==> src/rtl/matrix_scan_ctrl_if.sv <==
`default_nettype none
// ============================================================================
// Module   : matrix_scan_ctrl_if
// Purpose  : Frame-RAM read port, buffer-swap handshake and LED driver pins
//            of the matrix scan sequencer.
// Revision : 1.0
// ============================================================================
interface matrix_scan_ctrl_if #(
  parameter int COLS = 16,
  parameter int ROWS = 64
);
  localparam int c_COL_W = $clog2(COLS);
  localparam int c_ROW_W = $clog2(ROWS);

  logic                       enable;
  logic [c_COL_W+c_ROW_W:0]   fb_raddr;
  logic [7:0]                 fb_rdata;
  logic                       frame_swap_req;
  logic                       frame_swap_ack;
  logic                       buf_sel;
  logic                       frame_done;
  logic [c_COL_W-1:0]         cols;
  logic                       sdi;
  logic                       sclk;
  logic                       le;
  logic                       oe;

  modport master (
    input  enable, fb_rdata, frame_swap_req,
    output fb_raddr, frame_swap_ack, buf_sel, frame_done, cols, sdi, sclk, le, oe
  );

  modport slave (
    output enable, fb_rdata, frame_swap_req,
    input  fb_raddr, frame_swap_ack, buf_sel, frame_done, cols, sdi, sclk, le, oe
  );
endinterface
`default_nettype wire

==> src/rtl/matrix_scan_ctrl.sv <==
`default_nettype none
// ============================================================================
// Module   : matrix_scan_ctrl
// Purpose  : BCM scan sequencer for the column-scanned LED matrix; optional
//            gamma stage enabled by defining MATRIX_GAMMA_EN.
// Revision : 1.0
// ============================================================================
module matrix_scan_ctrl #(
  parameter int COLS         = 16,
  parameter int ROWS         = 64,
  parameter int PLANES       = 8,
  parameter int BASE_TICKS   = 4,
  parameter int BLANK_CYCLES = 4
) (
  input  logic               clk_50,
  input  logic               rst,
  matrix_scan_ctrl_if.master bus
);
  localparam int c_COL_W    = $clog2(COLS);
  localparam int c_ROW_W    = $clog2(ROWS);
  localparam int c_PL_W     = $clog2(PLANES);
  localparam int c_ADDR_W   = 1 + c_COL_W + c_ROW_W;
  localparam int c_DISP_MAX = BASE_TICKS << (PLANES - 1);
  localparam int c_SPAN_A   = (c_DISP_MAX > 2 * ROWS) ? c_DISP_MAX : 2 * ROWS;
  localparam int c_SPAN     = (c_SPAN_A > BLANK_CYCLES) ? c_SPAN_A : BLANK_CYCLES;
  localparam int c_CNT_W    = $clog2(c_SPAN + 1);
`ifdef MATRIX_GAMMA_EN
  localparam int c_FETCH_CYCLES = 2;
  localparam bit c_ISSUE_ON_LOW = 1'b1;
`else
  localparam int c_FETCH_CYCLES = 1;
  localparam bit c_ISSUE_ON_LOW = 1'b0;
`endif

  typedef enum logic [2:0] {
    S_IDLE    = 3'd0,
    S_FETCH   = 3'd1,
    S_SHIFT   = 3'd2,
    S_LATCH   = 3'd3,
    S_DISPLAY = 3'd4,
    S_BLANK   = 3'd5
  } state_t;

  state_t              r_state, w_state_next;
  logic [c_CNT_W-1:0]  r_cnt, w_cnt_next;
  logic [c_PL_W-1:0]   r_plane, w_plane_next;
  logic [c_COL_W-1:0]  r_col, w_col_next;
  logic                r_buf, w_buf_next;
  logic                r_sdi, w_sdi_next;
  logic [c_ADDR_W-1:0] r_raddr, w_addr;
  logic [c_ROW_W-1:0]  w_row;
  logic [c_CNT_W-1:0]  w_disp_len;
  logic [7:0]          w_pix;
  logic                w_bit;

`ifdef MATRIX_GAMMA_EN
  // Gamma pixel is registered, which is why FETCH and the address lead grow by one.
  logic [7:0] r_gpix;
  always_ff @(posedge clk_50 or posedge rst) begin
    if (rst) r_gpix <= '0;
    else     r_gpix <= 8'((16'(bus.fb_rdata) * 16'(bus.fb_rdata)) >> 8);
  end
  assign w_pix = r_gpix;
`else
  assign w_pix = bus.fb_rdata;
`endif

  // Rows go out highest first; each row owns a low/high sclk pair of cycles.
  assign w_row      = c_ROW_W'(ROWS - 1) - r_cnt[c_ROW_W:1];
  assign w_bit      = w_pix[r_plane];
  assign w_disp_len = c_CNT_W'(BASE_TICKS) << r_plane;

  always_ff @(posedge clk_50 or posedge rst) begin
    if (rst) begin
      r_state <= S_IDLE;
      r_cnt   <= '0;
      r_plane <= '0;
      r_col   <= '0;
      r_buf   <= 1'b0;
      r_sdi   <= 1'b0;
      r_raddr <= '0;
    end else begin
      r_state <= w_state_next;
      r_cnt   <= w_cnt_next;
      r_plane <= w_plane_next;
      r_col   <= w_col_next;
      r_buf   <= w_buf_next;
      r_sdi   <= w_sdi_next;
      r_raddr <= w_addr;
    end
  end

  always_comb begin
    w_state_next       = r_state;
    w_cnt_next         = r_cnt;
    w_plane_next       = r_plane;
    w_col_next         = r_col;
    w_buf_next         = r_buf;
    w_sdi_next         = r_sdi;
    w_addr             = r_raddr;
    bus.oe             = 1'b1;
    bus.le             = 1'b0;
    bus.sclk           = 1'b0;
    bus.sdi            = r_sdi;
    bus.frame_done     = 1'b0;
    bus.frame_swap_ack = 1'b0;

    case (r_state)
      S_IDLE: begin
        w_cnt_next = '0;
        if (bus.enable) w_state_next = S_FETCH;
      end
      S_FETCH: begin
        if (r_cnt == '0) w_addr = {r_buf, r_col, c_ROW_W'(ROWS - 1)};
        if (r_cnt == c_CNT_W'(c_FETCH_CYCLES - 1)) begin
          w_cnt_next   = '0;
          w_state_next = S_SHIFT;
        end else begin
          w_cnt_next = r_cnt + c_CNT_W'(1);
        end
      end
      S_SHIFT: begin
        if (!r_cnt[0]) begin
          bus.sdi    = w_bit;
          w_sdi_next = w_bit;
        end else begin
          bus.sclk = 1'b1;
        end
        if (r_cnt[0] != c_ISSUE_ON_LOW) w_addr = {r_buf, r_col, w_row - c_ROW_W'(1)};
        if (r_cnt == c_CNT_W'(2 * ROWS - 1)) begin
          w_cnt_next   = '0;
          w_state_next = S_LATCH;
        end else begin
          w_cnt_next = r_cnt + c_CNT_W'(1);
        end
      end
      S_LATCH: begin
        bus.le       = 1'b1;
        w_cnt_next   = '0;
        w_state_next = S_DISPLAY;
      end
      S_DISPLAY: begin
        bus.oe = 1'b0;
        if (r_cnt == w_disp_len - c_CNT_W'(1)) begin
          w_cnt_next   = '0;
          w_state_next = S_BLANK;
        end else begin
          w_cnt_next = r_cnt + c_CNT_W'(1);
        end
      end
      S_BLANK: begin
        if (r_cnt == c_CNT_W'(BLANK_CYCLES - 1)) begin
          w_cnt_next   = '0;
          w_state_next = S_FETCH;
          if (r_plane == c_PL_W'(PLANES - 1)) begin
            w_plane_next = '0;
            w_col_next   = r_col + c_COL_W'(1);
            if (r_col == c_COL_W'(COLS - 1)) begin
              // Frame boundary: the only point where enable and swap requests act.
              bus.frame_done = 1'b1;
              if (bus.frame_swap_req) begin
                bus.frame_swap_ack = 1'b1;
                w_buf_next         = ~r_buf;
              end
              if (!bus.enable) w_state_next = S_IDLE;
            end
          end else begin
            w_plane_next = r_plane + c_PL_W'(1);
          end
        end else begin
          w_cnt_next = r_cnt + c_CNT_W'(1);
        end
      end
      default: begin
        w_state_next = S_IDLE;
        w_cnt_next   = '0;
      end
    endcase
  end

  assign bus.fb_raddr = w_addr;
  assign bus.cols     = r_col;
  assign bus.buf_sel  = r_buf;
endmodule
`default_nettype wire

==> src/flat_wrapper.sv <==
// flat-port wrapper written by rule: the top's interface ports become plain ports
module matrix_scan_ctrl_flat 
#(
  parameter int COLS         = 16,
  parameter int ROWS         = 64,
  parameter int PLANES       = 8,
  parameter int BASE_TICKS   = 4,
  parameter int BLANK_CYCLES = 4
)
  (clk_50, rst, bus_enable, bus_fb_rdata, bus_frame_swap_req, bus_fb_raddr, bus_frame_swap_ack, bus_buf_sel, bus_frame_done, bus_cols, bus_sdi, bus_sclk, bus_le, bus_oe);
  matrix_scan_ctrl_if #(.COLS(COLS), .ROWS(ROWS)) bus_i ();
  input  logic clk_50;
  input  logic rst;
  input wire logic [$bits(bus_i.enable)-1:0] bus_enable;
  input wire logic [$bits(bus_i.fb_rdata)-1:0] bus_fb_rdata;
  input wire logic [$bits(bus_i.frame_swap_req)-1:0] bus_frame_swap_req;
  output wire logic [$bits(bus_i.fb_raddr)-1:0] bus_fb_raddr;
  output wire logic [$bits(bus_i.frame_swap_ack)-1:0] bus_frame_swap_ack;
  output wire logic [$bits(bus_i.buf_sel)-1:0] bus_buf_sel;
  output wire logic [$bits(bus_i.frame_done)-1:0] bus_frame_done;
  output wire logic [$bits(bus_i.cols)-1:0] bus_cols;
  output wire logic [$bits(bus_i.sdi)-1:0] bus_sdi;
  output wire logic [$bits(bus_i.sclk)-1:0] bus_sclk;
  output wire logic [$bits(bus_i.le)-1:0] bus_le;
  output wire logic [$bits(bus_i.oe)-1:0] bus_oe;
  assign bus_i.enable = bus_enable;
  assign bus_i.fb_rdata = bus_fb_rdata;
  assign bus_i.frame_swap_req = bus_frame_swap_req;
  assign bus_fb_raddr = bus_i.fb_raddr;
  assign bus_frame_swap_ack = bus_i.frame_swap_ack;
  assign bus_buf_sel = bus_i.buf_sel;
  assign bus_frame_done = bus_i.frame_done;
  assign bus_cols = bus_i.cols;
  assign bus_sdi = bus_i.sdi;
  assign bus_sclk = bus_i.sclk;
  assign bus_le = bus_i.le;
  assign bus_oe = bus_i.oe;
  matrix_scan_ctrl #(.COLS(COLS), .ROWS(ROWS), .PLANES(PLANES), .BASE_TICKS(BASE_TICKS), .BLANK_CYCLES(BLANK_CYCLES)) u_core (.clk_50(clk_50), .rst(rst), .bus(bus_i));
endmodule
==> config.mk <==
export PLATFORM = asap7
export DESIGN_NAME = matrix_scan_ctrl_flat
export DESIGN_NICKNAME = d
export VERILOG_FILES = /design/src/rtl/matrix_scan_ctrl_if.sv /design/src/rtl/matrix_scan_ctrl.sv /design/src/flat_wrapper.sv
export SDC_FILE = /design/constraint.sdc
export NUM_CORES = 1
export LEC_CHECK = 0
export BUFFER_PORTS_ARGS = -buffer_cell BUFx2_ASAP7_75t_R
export CAP_MARGIN = 0
export CORE_MARGIN = 2
export CORE_UTILIZATION = 64
export CORNER = WC
export CTS_BUF_LIST = BUFx4_ASAP7_75t_R BUFx8_ASAP7_75t_R
export CTS_CLUSTER_SIZE = 24
export DETAILED_ROUTE_END_ITERATION = 8
export GPL_TIMING_DRIVEN = 1
export PLACE_DENSITY = 0.95
export SETUP_SLACK_MARGIN = 15.0
export SLEW_MARGIN = 20
export SYNTH_ARGS = -nofsm -noshare
export SYNTH_HDL_FRONTEND = slang
export SYNTH_SLANG_ARGS = --single-unit
==> constraint.sdc <==
# times in ps, capacitances in fF
create_clock -name clk_50 -period 1155 [get_ports clk_50]
set_input_delay 231 -clock clk_50 [delete_from_list [all_inputs] [get_ports clk_50]]
set_output_delay 231 -clock clk_50 [all_outputs]
set_load 5 [all_outputs]
# Yosys cells after proc, flatten, opt, wreduce, memory -nomap -nowiden
# Index checks and enable logic that the tools add are counted.
# Widths: inputs -> output; s select.
# totals
register_bits	33
word_cells	72
in_bits	12
output_inout_bits	22
# classes
n_bitwise	1
reduce_logical	6
addsub	6
mux	35
n_eq_ne	15
shift	1
magnitude_cmp	1
# ops
op	count
$mux 10	4
$pmux 10 s4	1
$mux 3	8
$mux 11	2
$pmux 11 s2	1
$pmux 3 s6	1
$mux 1	17
$add 10x1->10 const B	1
$eq 10x10->1	1
$eq 10x2->1 const B	1
$eq 10x7->1 const B	1
$logic_not 10->1	1
$reduce_and 5->1	2
$shl 3x3->10 const A	1
$sub 10x1->10 const B	1
$eq 3x3->1 const B	3
$ne 2x1->1 const B	4
$eq 3x2->1 const B	2
$sub 6x1->6 const B	1
$sub 6x6->6 const A	1
$add 4x1->4 const B	1
$eq 4x4->1 const B	1
$lt 3x4->1 const B	1
$add 3x1->3 const B	1
7 further kinds	7

# Depth between registers and ports, before layout
# Gate-level depths: netlist (run 1).
# logic_depth
ltp_word	5
depth_mapped	7
depth_no_buf	6

# Least setup slack after synthesis (run 1)
# Ideal clock, no wire load.
# synth_timing
path_type	input-to-output
from	input port bus_fb_rdata[4]
to	output port bus_sdi
path_slack_ps	507.6
t_required_ps	924.0
arrival_ps	416.4
cell_stages	6
path_buffers	0
path_cell_list	AND2x2 -> AO21x1 -> AND3x1 -> AOI21x1 -> AND4x1 -> AOI21x1
# synth_between
elab_chain_len	4
# synth_lines
item	line	rtl
from (decl)	flat_wrapper.sv:15	input wire logic [$bits(bus_i.fb_rdata)-1:0] bus_fb_rdata;
$bmux 1 s3	matrix_scan_ctrl.sv:70	assign w_bit = w_pix[r_plane];
$mux 1 (not written as such)	matrix_scan_ctrl.sv:70	
$mux 1 (2 in a row)	-	
to (decl)	flat_wrapper.sv:22	output wire logic [$bits(bus_i.sdi)-1:0] bus_sdi;
# Every way passes these cells. The select of a mux whose other input is x is not followed.

# Worst setup path after layout (run 1)
# layout_timing
from	register u_core.r_cnt[2]
to	output port bus_fb_raddr[9]
# layout_between
elab_chain_len	3
# layout_lines
item	line	rtl
from (decl)	matrix_scan_ctrl.sv:45	logic [c_CNT_W-1:0] r_cnt, w_cnt_next;
from (signal assigned)	matrix_scan_ctrl.sv:84	r_cnt <= w_cnt_next;
$logic_not 10->1	matrix_scan_ctrl.sv:114	if (r_cnt == '0) w_addr = {r_buf, r_col, c_ROW_W'(ROWS - 1)};
$mux 11	matrix_scan_ctrl.sv:114	
$pmux 11 s2	matrix_scan_ctrl.sv:108	case (r_state)
to (decl)	flat_wrapper.sv:17	output wire logic [$bits(bus_i.fb_raddr)-1:0] bus_fb_raddr;
# Every way passes these cells.

==> results.md, run 1 <==
- Clock Path Buffers: 2
- Post-CTS setup buffer count: 0
- Synth warn: 1
- Crit Path Class: flop to output pin
- Core Util, Final: 75.66%
- Clk pin slew, worst setup/hold paths: ~30 ps
- Crit-path cells: AND5x1 > AND4x2 > NAND3x1 > NAND2x1 > OA21x2 > BUFx2
- Synth Register Bits: 33
- Final min period: 829.5 ps
- Hold-fix buffers at CTS: 0
- Die Y: between 10 and 15 um
- First-pass GRT wire length: 984 um
- Sequential fraction of the synthesis area: 40.28%
- Share of cells above drive strength 1: around 34%
- Nets: 289
- Logic pwr share: 52.7%
- Final HPWL DP: 463.1 um
- Largest family of logic cells by synthesized area: simple AND/OR/NAND/NOR gates
- Rel. slew slack: 31.24%
- Worst EP arrival: 599 ps
- Pwr per Cell Area: 3241 nW/um2
- Core Rows: 25
- Largest net degree at the start of global routing: 34
- Number of I/O pins: 34
- Synthesis-to-layout area growth: 13.66%
- Psw: 49.05 uW
- I/O Buffers: 33
- Switching Share: 42.88%
- Clk root buf: BUFx4
- Place WS: slightly above 400 ps
- Compound-Gate Fraction of Synth Area: 13.33%
- DR WL M3: between 300 and 400 um
- Total core area: 46.66 um2
- Status: finished, final reports clean
- Worst setup margin: about 330 ps
- Post-route ant nets: 0
- Unique cell type count in the Yosys netlist: 38
- Die W: about 11 um
- Mapped Cells: 221
- Syn_area_per_cell: 0.1405 um2
- WL M2: between 200 and 250 um
- Finished Layout Cells: 327
- Final GP Congestion: 0.5425
- TritonCTS sink count: 33
- Clock power share: 15.7%
- Min-delay worst type: flop to flop
- Final setup viols: 0
- Hold Slack: 85.52 ps
- # Max-Cap Violations: 0
- Iter 0 DRT Violations: 34
- Sequential share of power: approximately a third
- Commonest cells after routing, fill and taps aside: 33 x BUFx2, 33 x DFFASRHQNx1, 33 x TIEHIx1, 21 x INVx1, 21 x NAND2x1
- CP Max Fanout: 12
- CTS buffer count: 5
- Gr usage total: 6.214%
- Adder-cell share of the synthesized area: 0%
- DP Cell Count: 320
- Simple-Gate Fraction of Synth Area: 29.91%
- Grt ovf: 0
- Endpoints failing hold: 0
- Antenna cells: 0
- Synth Cell Area: between 30 and 40 um2
- Vias: between 2,000 and 2,500
- Drt total wl: 599 um
- DR pass1 iterations: 3
- WL/cell: roughly 1.8 um
- Worst-Skew Late Latency: 78 ps
- CP startpoint kind: flop
- Die footprint: about 120 um2
- WL M4: roughly 55 um
- Req. time, crit path: between 900 and 1000 ps
- CTS tree: built
- Max-slew violation count: 0
- Leakage: ~0.38 uW
- Total negative setup slack: 0 ps
- Vias per inst: 6.459
- RSZ-0062 raised after global routing: false
- H-tree levels: 2
- XOR/XNOR Fraction of Synth Area: under 10%
- CP max-delay cell: DFFASRHQNx1
- CP Capture Type: output pin
- Fmax: 1.206 GHz
- Initial core utilization: between 60% and 70%
- DRC: 0
- # resized after CTS: 0
- Critical Path Max Stage Delay: approximately 140 ps
- Int Pwr: approximately 65 uW
- Clock skew: 4.041 ps
- Slew @ Worst Pin: between 200 and 250 ps
- Period utilisation layout: between 70% and 80%
- Maximum vdd drop: 0.0007254 V
- Vias in the first global route: 1,999
sequential cells by signal, indices dropped and copies added (netlist names):
signal,flops
u_core.r_state,3
u_core.r_sdi,1
u_core.r_plane,3
u_core.bus.buf_sel,1
u_core.r_cnt,10
u_core.bus.cols,4
u_core.r_raddr,11
worst paths after layout:
kind                            startpoint                 end  slack (ps)  cells after the start
setup / recovery           u_core.r_cnt[2]     bus_fb_raddr[9]         325                      6
hold / removal                u_core.r_sdi        u_core.r_sdi          86                      1
setup reg to reg           u_core.r_cnt[2]     u_core.r_cnt[7]         649                      6
hold reg to reg               u_core.r_sdi        u_core.r_sdi          86                      1
max in group asynchronous              rst     u_core.r_cnt[9]         900                      2
min in group asynchronous              rst  u_core.bus.cols[2]         206                      2
synthesized netlist by cell type:
cell type,count,area share [%]
OAI21x1,1,0.38
OR5x1,2,0.75
NAND3x2,1,0.94
DFFASRHQNx1,33,40
NAND3x1,1,0.52
TIEHIx1,1,0.14
AO21x2,1,0.33
AO21x1,12,3.4
INVx1,22,3.1
OA21x2,5,1.6
BUFx8,1,0.56
AOI21x1,9,3.4
BUFx5,1,0.38
NAND2x1,21,5.9
AND4x1,4,1.3
BUFx4f,3,1.1
NOR2x1,6,1.7
OR4x1,1,0.33
OA211x2,7,2.6
AND2x2,11,3.1
AND3x2,6,2.0
OA33x2,1,0.47
OR4x2,1,0.38
XNOR2x2,7,3.6
OR2x2,7,2.0
OR3x1,13,3.7
AOI211x1,2,1.1
AND3x1,17,4.8
BUFx6f,5,2.3
AND5x1,2,0.75
XOR2x2,4,2.1
BUFx3,1,0.28
BUFx2,5,1.2
AND2x4,1,0.47
NOR3x1,1,0.52
XNOR2x1,3,1.7
NAND2x2,1,0.47
AND4x2,1,0.38
cell type report:
class,count,area [um2]
Sequential cell,33,12.51
Clock buffer,7,0.7873
Inverter,22,0.9769
Multi-Input combinational cell,149,15.72
Tie cell,33,1.443
Tap cell,50,1.458
Fill cell,249,11.36
Timing Repair Buffer,33,2.406
kinds of logic after synthesis:
logic type	count (synthesis)
AND/OR/NAND/NOR	97
AO/OA/AOI/OAI	38
buffers and inverters	38
flip-flops	33
XOR/XNOR	14
other	1
through the flow:
step | power (uW) | cell area, um2
2_1_floorplan | 90.95 | 32.46
3_3_place_gp | 96.11 | 34.51
3_5_place_dp | 97.24 | 34.51
4_1_cts | 114.7 | 35.30
5_1_grt | 118.8 | 35.30
6_report | 114.4 | 35.30
critical path: cells and delay by family (launching register included):
kind                   cells  cell delay [ps]
DFF                        1              143
buffers and inverters      1               43
and+or+nand+nor            4              279
AOI/OAI and AO/OA          1               53
power groups by stage:
stage | clock [uW] | combinational, uW | sequential, uW
after global routing | 18.9 | 63.1 | 36.8
after CTS | 17.9 | 60.6 | 36.1
after floorplan | 0 | 58.9 | 32.0
after global placement | 0 | 59.6 | 36.5
final | 17.9 | 60.3 | 36.2
after detailed placement | 0 | 60.6 | 36.6
layer usage:
layer | vias up | GRT usage [%] | part of all wire, %
M4 | 26 | 2.310 | 9.2
M7 | - | 0 | 0
M6 | 0 | 0 | 0
M2 | 1141 | 12.96 | 35
M3 | 133 | 12.80 | 52
M5 | 0 | 2.002 | 3.5
M1 | 812 | - | -
Power figures use the tool's default switching activity.
==> run 2, diff against run 1 <==
--- a/config.mk
+++ b/config.mk
@@ -8,13 +8,13 @@
 export BUFFER_PORTS_ARGS = -buffer_cell BUFx2_ASAP7_75t_R
 export CAP_MARGIN = 0
 export CORE_MARGIN = 2
-export CORE_UTILIZATION = 64
+export CORE_UTILIZATION = 54
 export CORNER = WC
 export CTS_BUF_LIST = BUFx4_ASAP7_75t_R BUFx8_ASAP7_75t_R
 export CTS_CLUSTER_SIZE = 24
 export DETAILED_ROUTE_END_ITERATION = 8
 export GPL_TIMING_DRIVEN = 1
-export PLACE_DENSITY = 0.95
+export PLACE_DENSITY = 0.89
 export SETUP_SLACK_MARGIN = 15.0
 export SLEW_MARGIN = 20
 export SYNTH_ARGS = -nofsm -noshare
==> constraint.sdc (replaced) <==
# times in ps, capacitances in fF
create_clock -name clk_50 -period 710 [get_ports clk_50]
set_input_delay 142 -clock clk_50 [delete_from_list [all_inputs] [get_ports clk_50]]
set_output_delay 142 -clock clk_50 [all_outputs]
set_load 5 [all_outputs]
==> results.md, run 2 (same netlist as run 1, synthesis figures left out) <==
- Hold Crit Depth: 1
- Post-route ant nets: 0
- Total core area: 54.72 um2
- Vias in the first global route: 2,047
- Period utilisation layout: around 95%
- TritonCTS sink count: 33
- Final min period: 672.7 ps
- Total negative setup slack: 0 ps
- Core Util, Final: 66.05%
- # Max-Cap Violations: 0
- Int Pwr: roughly 110 uW
- Hold worst-path end: u_core.r_sdi
- Pwr per Cell Area: 5232 nW/um2
- Vias: 2,210
- Status: finished, final reports clean
- Reg2reg start: u_core.r_plane[2]
- Leakage: 0.3990 uW
- Share of cells above drive strength 1: 36.59%
- CP startpoint kind: flop
- Most common cell after layout, fill and taps aside: BUFx2
- Logic pwr share: a little over half
- Req. time, crit path: 568 ps
- Iter 0 DRT Violations: 64
- R2R cell count: 6
- CP Capture Type: output pin
- Maximum vdd drop: 0.001167 V
- Synthesis-to-layout area growth: 16.39%
- Crit Path Class: flop to output pin
- Worst reg-to-reg setup slack: 204 ps
- Largest net degree at the start of global routing: 34
- Hold_sp: u_core.r_sdi
- DRC: 0
- Crit-path cells: OR3x1 > OR2x2 > OR2x2 > XOR2x2 > AO21x1 > NAND2x1 > BUFx2
- CTS tree: built
- WL/cell: 1.809 um
- CP Max Fanout: 9
- First-pass GRT wire length: 1014 um
- Fmax: 1.487 GHz
- Max-slew violation count: 0
- Die W: 11.58 um
- # resized after CTS: 0
- I/O Buffers: 33
- Gr usage total: under 10%
- Grt ovf: 0
- Core Rows: 27
- Clock power share: 16.3%
- Nets: about 300
- Min-delay worst type: flop to flop
- Die Y: 11.58 um
- Clk pin slew, worst setup/hold paths: 33 ps
- Most frequent CP cell: OR2x2
- Number of flip-flops in the largest register: 11
- Final HPWL DP: 477.6 um
- Switching Share: a little over two fifths
- Worst EP arrival: approximately 530 ps
- Psw: 81.66 uW
- Critical Path Max Stage Delay: 145 ps
- Final GP Congestion: 0.5340
- Antenna cells: 0
- Drt total wl: a little over 600 um
- CP max-delay cell: DFFASRHQNx1
- Worst-Skew Late Latency: 79 ps
- Clock skew: 4.768 ps
- Initial core utilization: 56.75%
- End of the worst register-to-register path: u_core.r_cnt[4]
- Number of I/O pins: 34
- Sequential share of power: 30.2%
- DR pass1 iterations: 3
- Final Power: ~190 uW
- Vias per inst: 6.481
- H-tree levels: 2
- Endpoints failing hold: 0
- Rel. slew slack: 30.67%
- Slew @ Worst Pin: 221.8 ps
- Reg with most FFs: u_core.r_raddr
- Die footprint: ~130 um2
- Clk root buf: BUFx4
- Crit path launch: u_core.r_cnt[1]
- CTS buffer count: 5
- Layout fillers: ~310
- Final setup viols: 0
- RSZ-0062 raised after global routing: false
- Commonest cells after routing, fill and taps aside: 42 x BUFx2, 33 x DFFASRHQNx1, 33 x TIEHIx1, 21 x INVx1, 21 x NAND2x1
- Clock Path Buffers: 2
[run 2: cell types whose count changed in the layout (fill, tap and decap cells not counted), sizes merged]
cell,previous run,this run
BUF,40,49
INV,22,23
[run 2: area by class of cell]
class | count | area [um2] | area share [%]
Clock inverter | 1 | 0.07290 | 0.2017
Tap cell | 54 | 1.575 | 4.357
Clock buffer | 7 | 0.7873 | 2.178
Timing Repair Buffer | 42 | 3.062 | 8.471
Sequential cell | 33 | 12.51 | 34.61
Multi-Input combinational cell | 149 | 15.72 | 43.49
Inverter | 22 | 0.9769 | 2.703
Tie cell | 33 | 1.443 | 3.994
[run 2: worst max-delay path, delay by kind of cell (launching register included)]
family / cells / cell delay (ps)
flops: 1 / 145
xor+xnor: 1 / 40
buf+inv: 1 / 49
simple gates: 4 / 183
compound gates: 1 / 33
[run 2: repair_timing]
item,4_1_cts,5_1_grt
hold buffers,0,0
setup endpoints to repair,0,1
setup buffers,0,2
[run 2: worst max path at each step]
stage	endpoint	slack [ps]	depth (start not counted)
2_1_floorplan	bus_fb_raddr[10]	167	7
3_3_place_gp	bus_fb_raddr[5]	129	8
3_5_place_dp	bus_fb_raddr[8]	125	7
4_1_cts	bus_fb_raddr[8]	33	7
5_1_grt	bus_fb_raddr[5]	21	7
6_report	bus_fb_raddr[5]	37	7
[run 2: per-stage QoR]
stage | cells | setup slack, ps | cell area, um2 | hold slack, ps
floorplan | 253 | 167.1 | 32.46 | 91.32
global placement | 331 | 129.3 | 35.14 | 81.13
detailed placement | 331 | 124.7 | 35.14 | 81.86
CTS | 339 | 33.21 | 36.00 | 81.92
global route | 341 | 20.67 | 36.14 | 86.56
finish | 341 | 37.34 | 36.14 | 82.24
[run 2: per-layer routing]
layer | up-vias | part of all wire, % | track usage, % | routed length (um)
M1 | 830 | - | - | -
M2 | 1212 | 36 | 12.37 | 224
M3 | 140 | 52 | 11.60 | 322
M4 | 28 | 7.8 | 1.505 | 48
M5 | 0 | 3.6 | 1.850 | 22
M6 | 0 | 0 | 0 | 0
M7 | - | 0 | 0 | 0
[run 2: power groups by stage]
| stage | combinational (uW) | clock [uW] | sequential [uW] |
|---|---|---|---|
| final | 101 | 30.9 | 57.2 |
| after CTS | 101 | 30.8 | 57.2 |
| after global routing | 106 | 32.5 | 58.0 |
| after floorplan | 95.6 | 0 | 52.1 |
| after global placement | 100 | 0 | 58.0 |
| after detailed placement | 101 | 0 | 58.1 |
==> run 3, diff against run 2 <==
--- a/config.mk
+++ b/config.mk
@@ -14,7 +14,7 @@
 export CTS_CLUSTER_SIZE = 24
 export DETAILED_ROUTE_END_ITERATION = 8
 export GPL_TIMING_DRIVEN = 1
-export PLACE_DENSITY = 0.89
+export PLACE_DENSITY = 0.8
 export SETUP_SLACK_MARGIN = 15.0
 export SLEW_MARGIN = 20
 export SYNTH_ARGS = -nofsm -noshare
==> results.md, run 3 (same netlist as run 1, synthesis figures left out) <==
- Status: finished, final reports clean
- Antenna cells: 0
- DP Area: around 35 um2
- Hold_sp: u_core.r_sdi
- Largest net degree at the start of global routing: 34
- CTS tree: built
- Psw: 79.41 uW
- Leakage: between 0.3 and 0.4 uW
- # Max-Cap Violations: 0
- DRC: 0
- Vias per inst: 6.296
- Clk pin slew, worst setup/hold paths: 30 ps
- Number of I/O pins: 34
- Final HPWL DP: 456.6 um
- Worst EP arrival: 533 ps
- Vias in the first global route: 1,986
- CP Capture Type: output pin
- CTS buffer count: 5
- Crit Path Class: flop to output pin
- Commonest cells after routing, fill and taps aside: 39 x BUFx2, 33 x DFFASRHQNx1, 33 x TIEHIx1, 21 x INVx1, 21 x NAND2x1
- Rel. slew slack: 31.68%
- Period utilisation layout: 95.12%
- Die Y: 11.58 um
- Crit path launch: u_core.r_state[2]
- Int Pwr: between 100 and 150 uW
- Logic pwr share: a little over half
- Die W: about 12 um
- I/O Buffers: 33
- Core Rows: 27
- Worst setup margin: 34.62 ps
- Drt total wl: 578 um
- TritonCTS sink count: 33
- First-pass GRT wire length: 961 um
- Req. time, crit path: 568 ps
- Iter 0 DRT Violations: 68
- Grt ovf: 0
- Nets: 296
- Number of flip-flops in the largest register: 11
- Post-route ant nets: 0
- DR pass1 iterations: 2
- CP Max Fanout: 12
- Pwr per Cell Area: 5183 nW/um2
- Clk root buf: BUFx4
- Fmax: roughly 1.5 GHz
- Synthesis-to-layout area growth: 15.78%
- Place WS: 96.40 ps
- Clock Path Buffers: 2
- Clock skew: around 4.7 ps
- CP startpoint kind: flop
- Worst-Skew Late Latency: 78 ps
- Initial core utilization: 56.75%
- Final setup viols: 0
- Reg2reg start: u_core.r_cnt[2]
- Share of cells above drive strength 1: between 30% and 40%
- Reg with most FFs: u_core.r_raddr
- Fin area: 35.95 um2
- Total core area: 54.72 um2
- Endpoints failing hold: 0
- Slew @ Worst Pin: between 200 and 250 ps
- Maximum vdd drop: between 0.001 and 0.0015 V
- Die footprint: 134.2 um2
- Vias: 2,128
- Sequential share of power: 30.6%
- WL/cell: 1.710 um
- Min-delay worst type: flop to flop
- Final min period: 675.4 ps
- Final GP Congestion: 0.5396
- H-tree levels: 2
- Total negative setup slack: 0 ps
- Gr usage total: 5.397%
- Most common cell after layout, fill and taps aside: BUFx2
- Max-slew violation count: 0
- Switching Share: 42.62%
- RSZ-0062 raised after global routing: false
- Clock power share: roughly 16%
-- run 3: path summary, 6_finish.rpt --
check	to	slack, ps	depth (start not counted)
max reg2reg	u_core.r_cnt[8]	208	7
min	u_core.r_sdi	81	1
min reg2reg	u_core.r_sdi	81	1
max	bus_fb_raddr[4]	35	7
min in group asynchronous	u_core.bus.buf_sel	116	2
max in group asynchronous	u_core.r_cnt[9]	546	2
-- run 3: layer usage --
layer	global-route usage [%]	vias to the layer above	routed length, um	share of wire [%]
M1	-	827	-	-
M2	11.69	1154	213	37
M3	10.88	121	291	50
M4	1.948	26	51	8.8
M5	1.728	0	21	3.6
M6	0	0	0	0
M7	0	-	0	0
-- run 3: worst max-delay path, stage by stage (launching register included) --
cell         delay [ps]
DFFASRHQNx1         126
NAND2x1              51
OR3x2                87
INVx1                53
AND3x1               50
AO21x1               27
NAND2x1              17
BUFx2                45
-- run 3: stage by stage --
stage	total power (uW)	hold slack [ps]	cells	util, %
after global routing	193.9	84.26	338	65.71
after global placement	157.7	80.54	329	63.95
after detailed placement	158.4	80.99	329	63.95
final	186.3	80.68	338	65.71
after CTS	187.0	80.82	337	65.57
after floorplan	147.7	91.32	253	-
-- run 3: what timing repair did --
item,CTS,global route
setup buffers,1,1
endpoints found under the setup margin,8,5
resized for setup,1,0
hold buffers,0,0
hold endpoints to repair,0,0
-- run 3: cell type report --
type	instances	area (um2)
clock buffers	7	0.7873
repair buffers	40	2.931
multi-input cells	149	15.73
flip-flops and latches	33	12.51
tie cells	33	1.443
well taps	54	1.575
fillers	313	18.76
inverters	22	0.9769
-- run 3: power groups by stage --
| stage | logic [uW] | registers (uW) | clock network (uW) |
|---|---|---|---|
| floorplan | 95.6 | 52.1 | 0 |
| global placement | 100 | 57.7 | 0 |
| detailed placement | 100 | 57.9 | 0 |
| CTS | 101 | 57.0 | 29.3 |
| global route | 105 | 57.7 | 31.1 |
| finish | 100 | 57.1 | 29.1 |
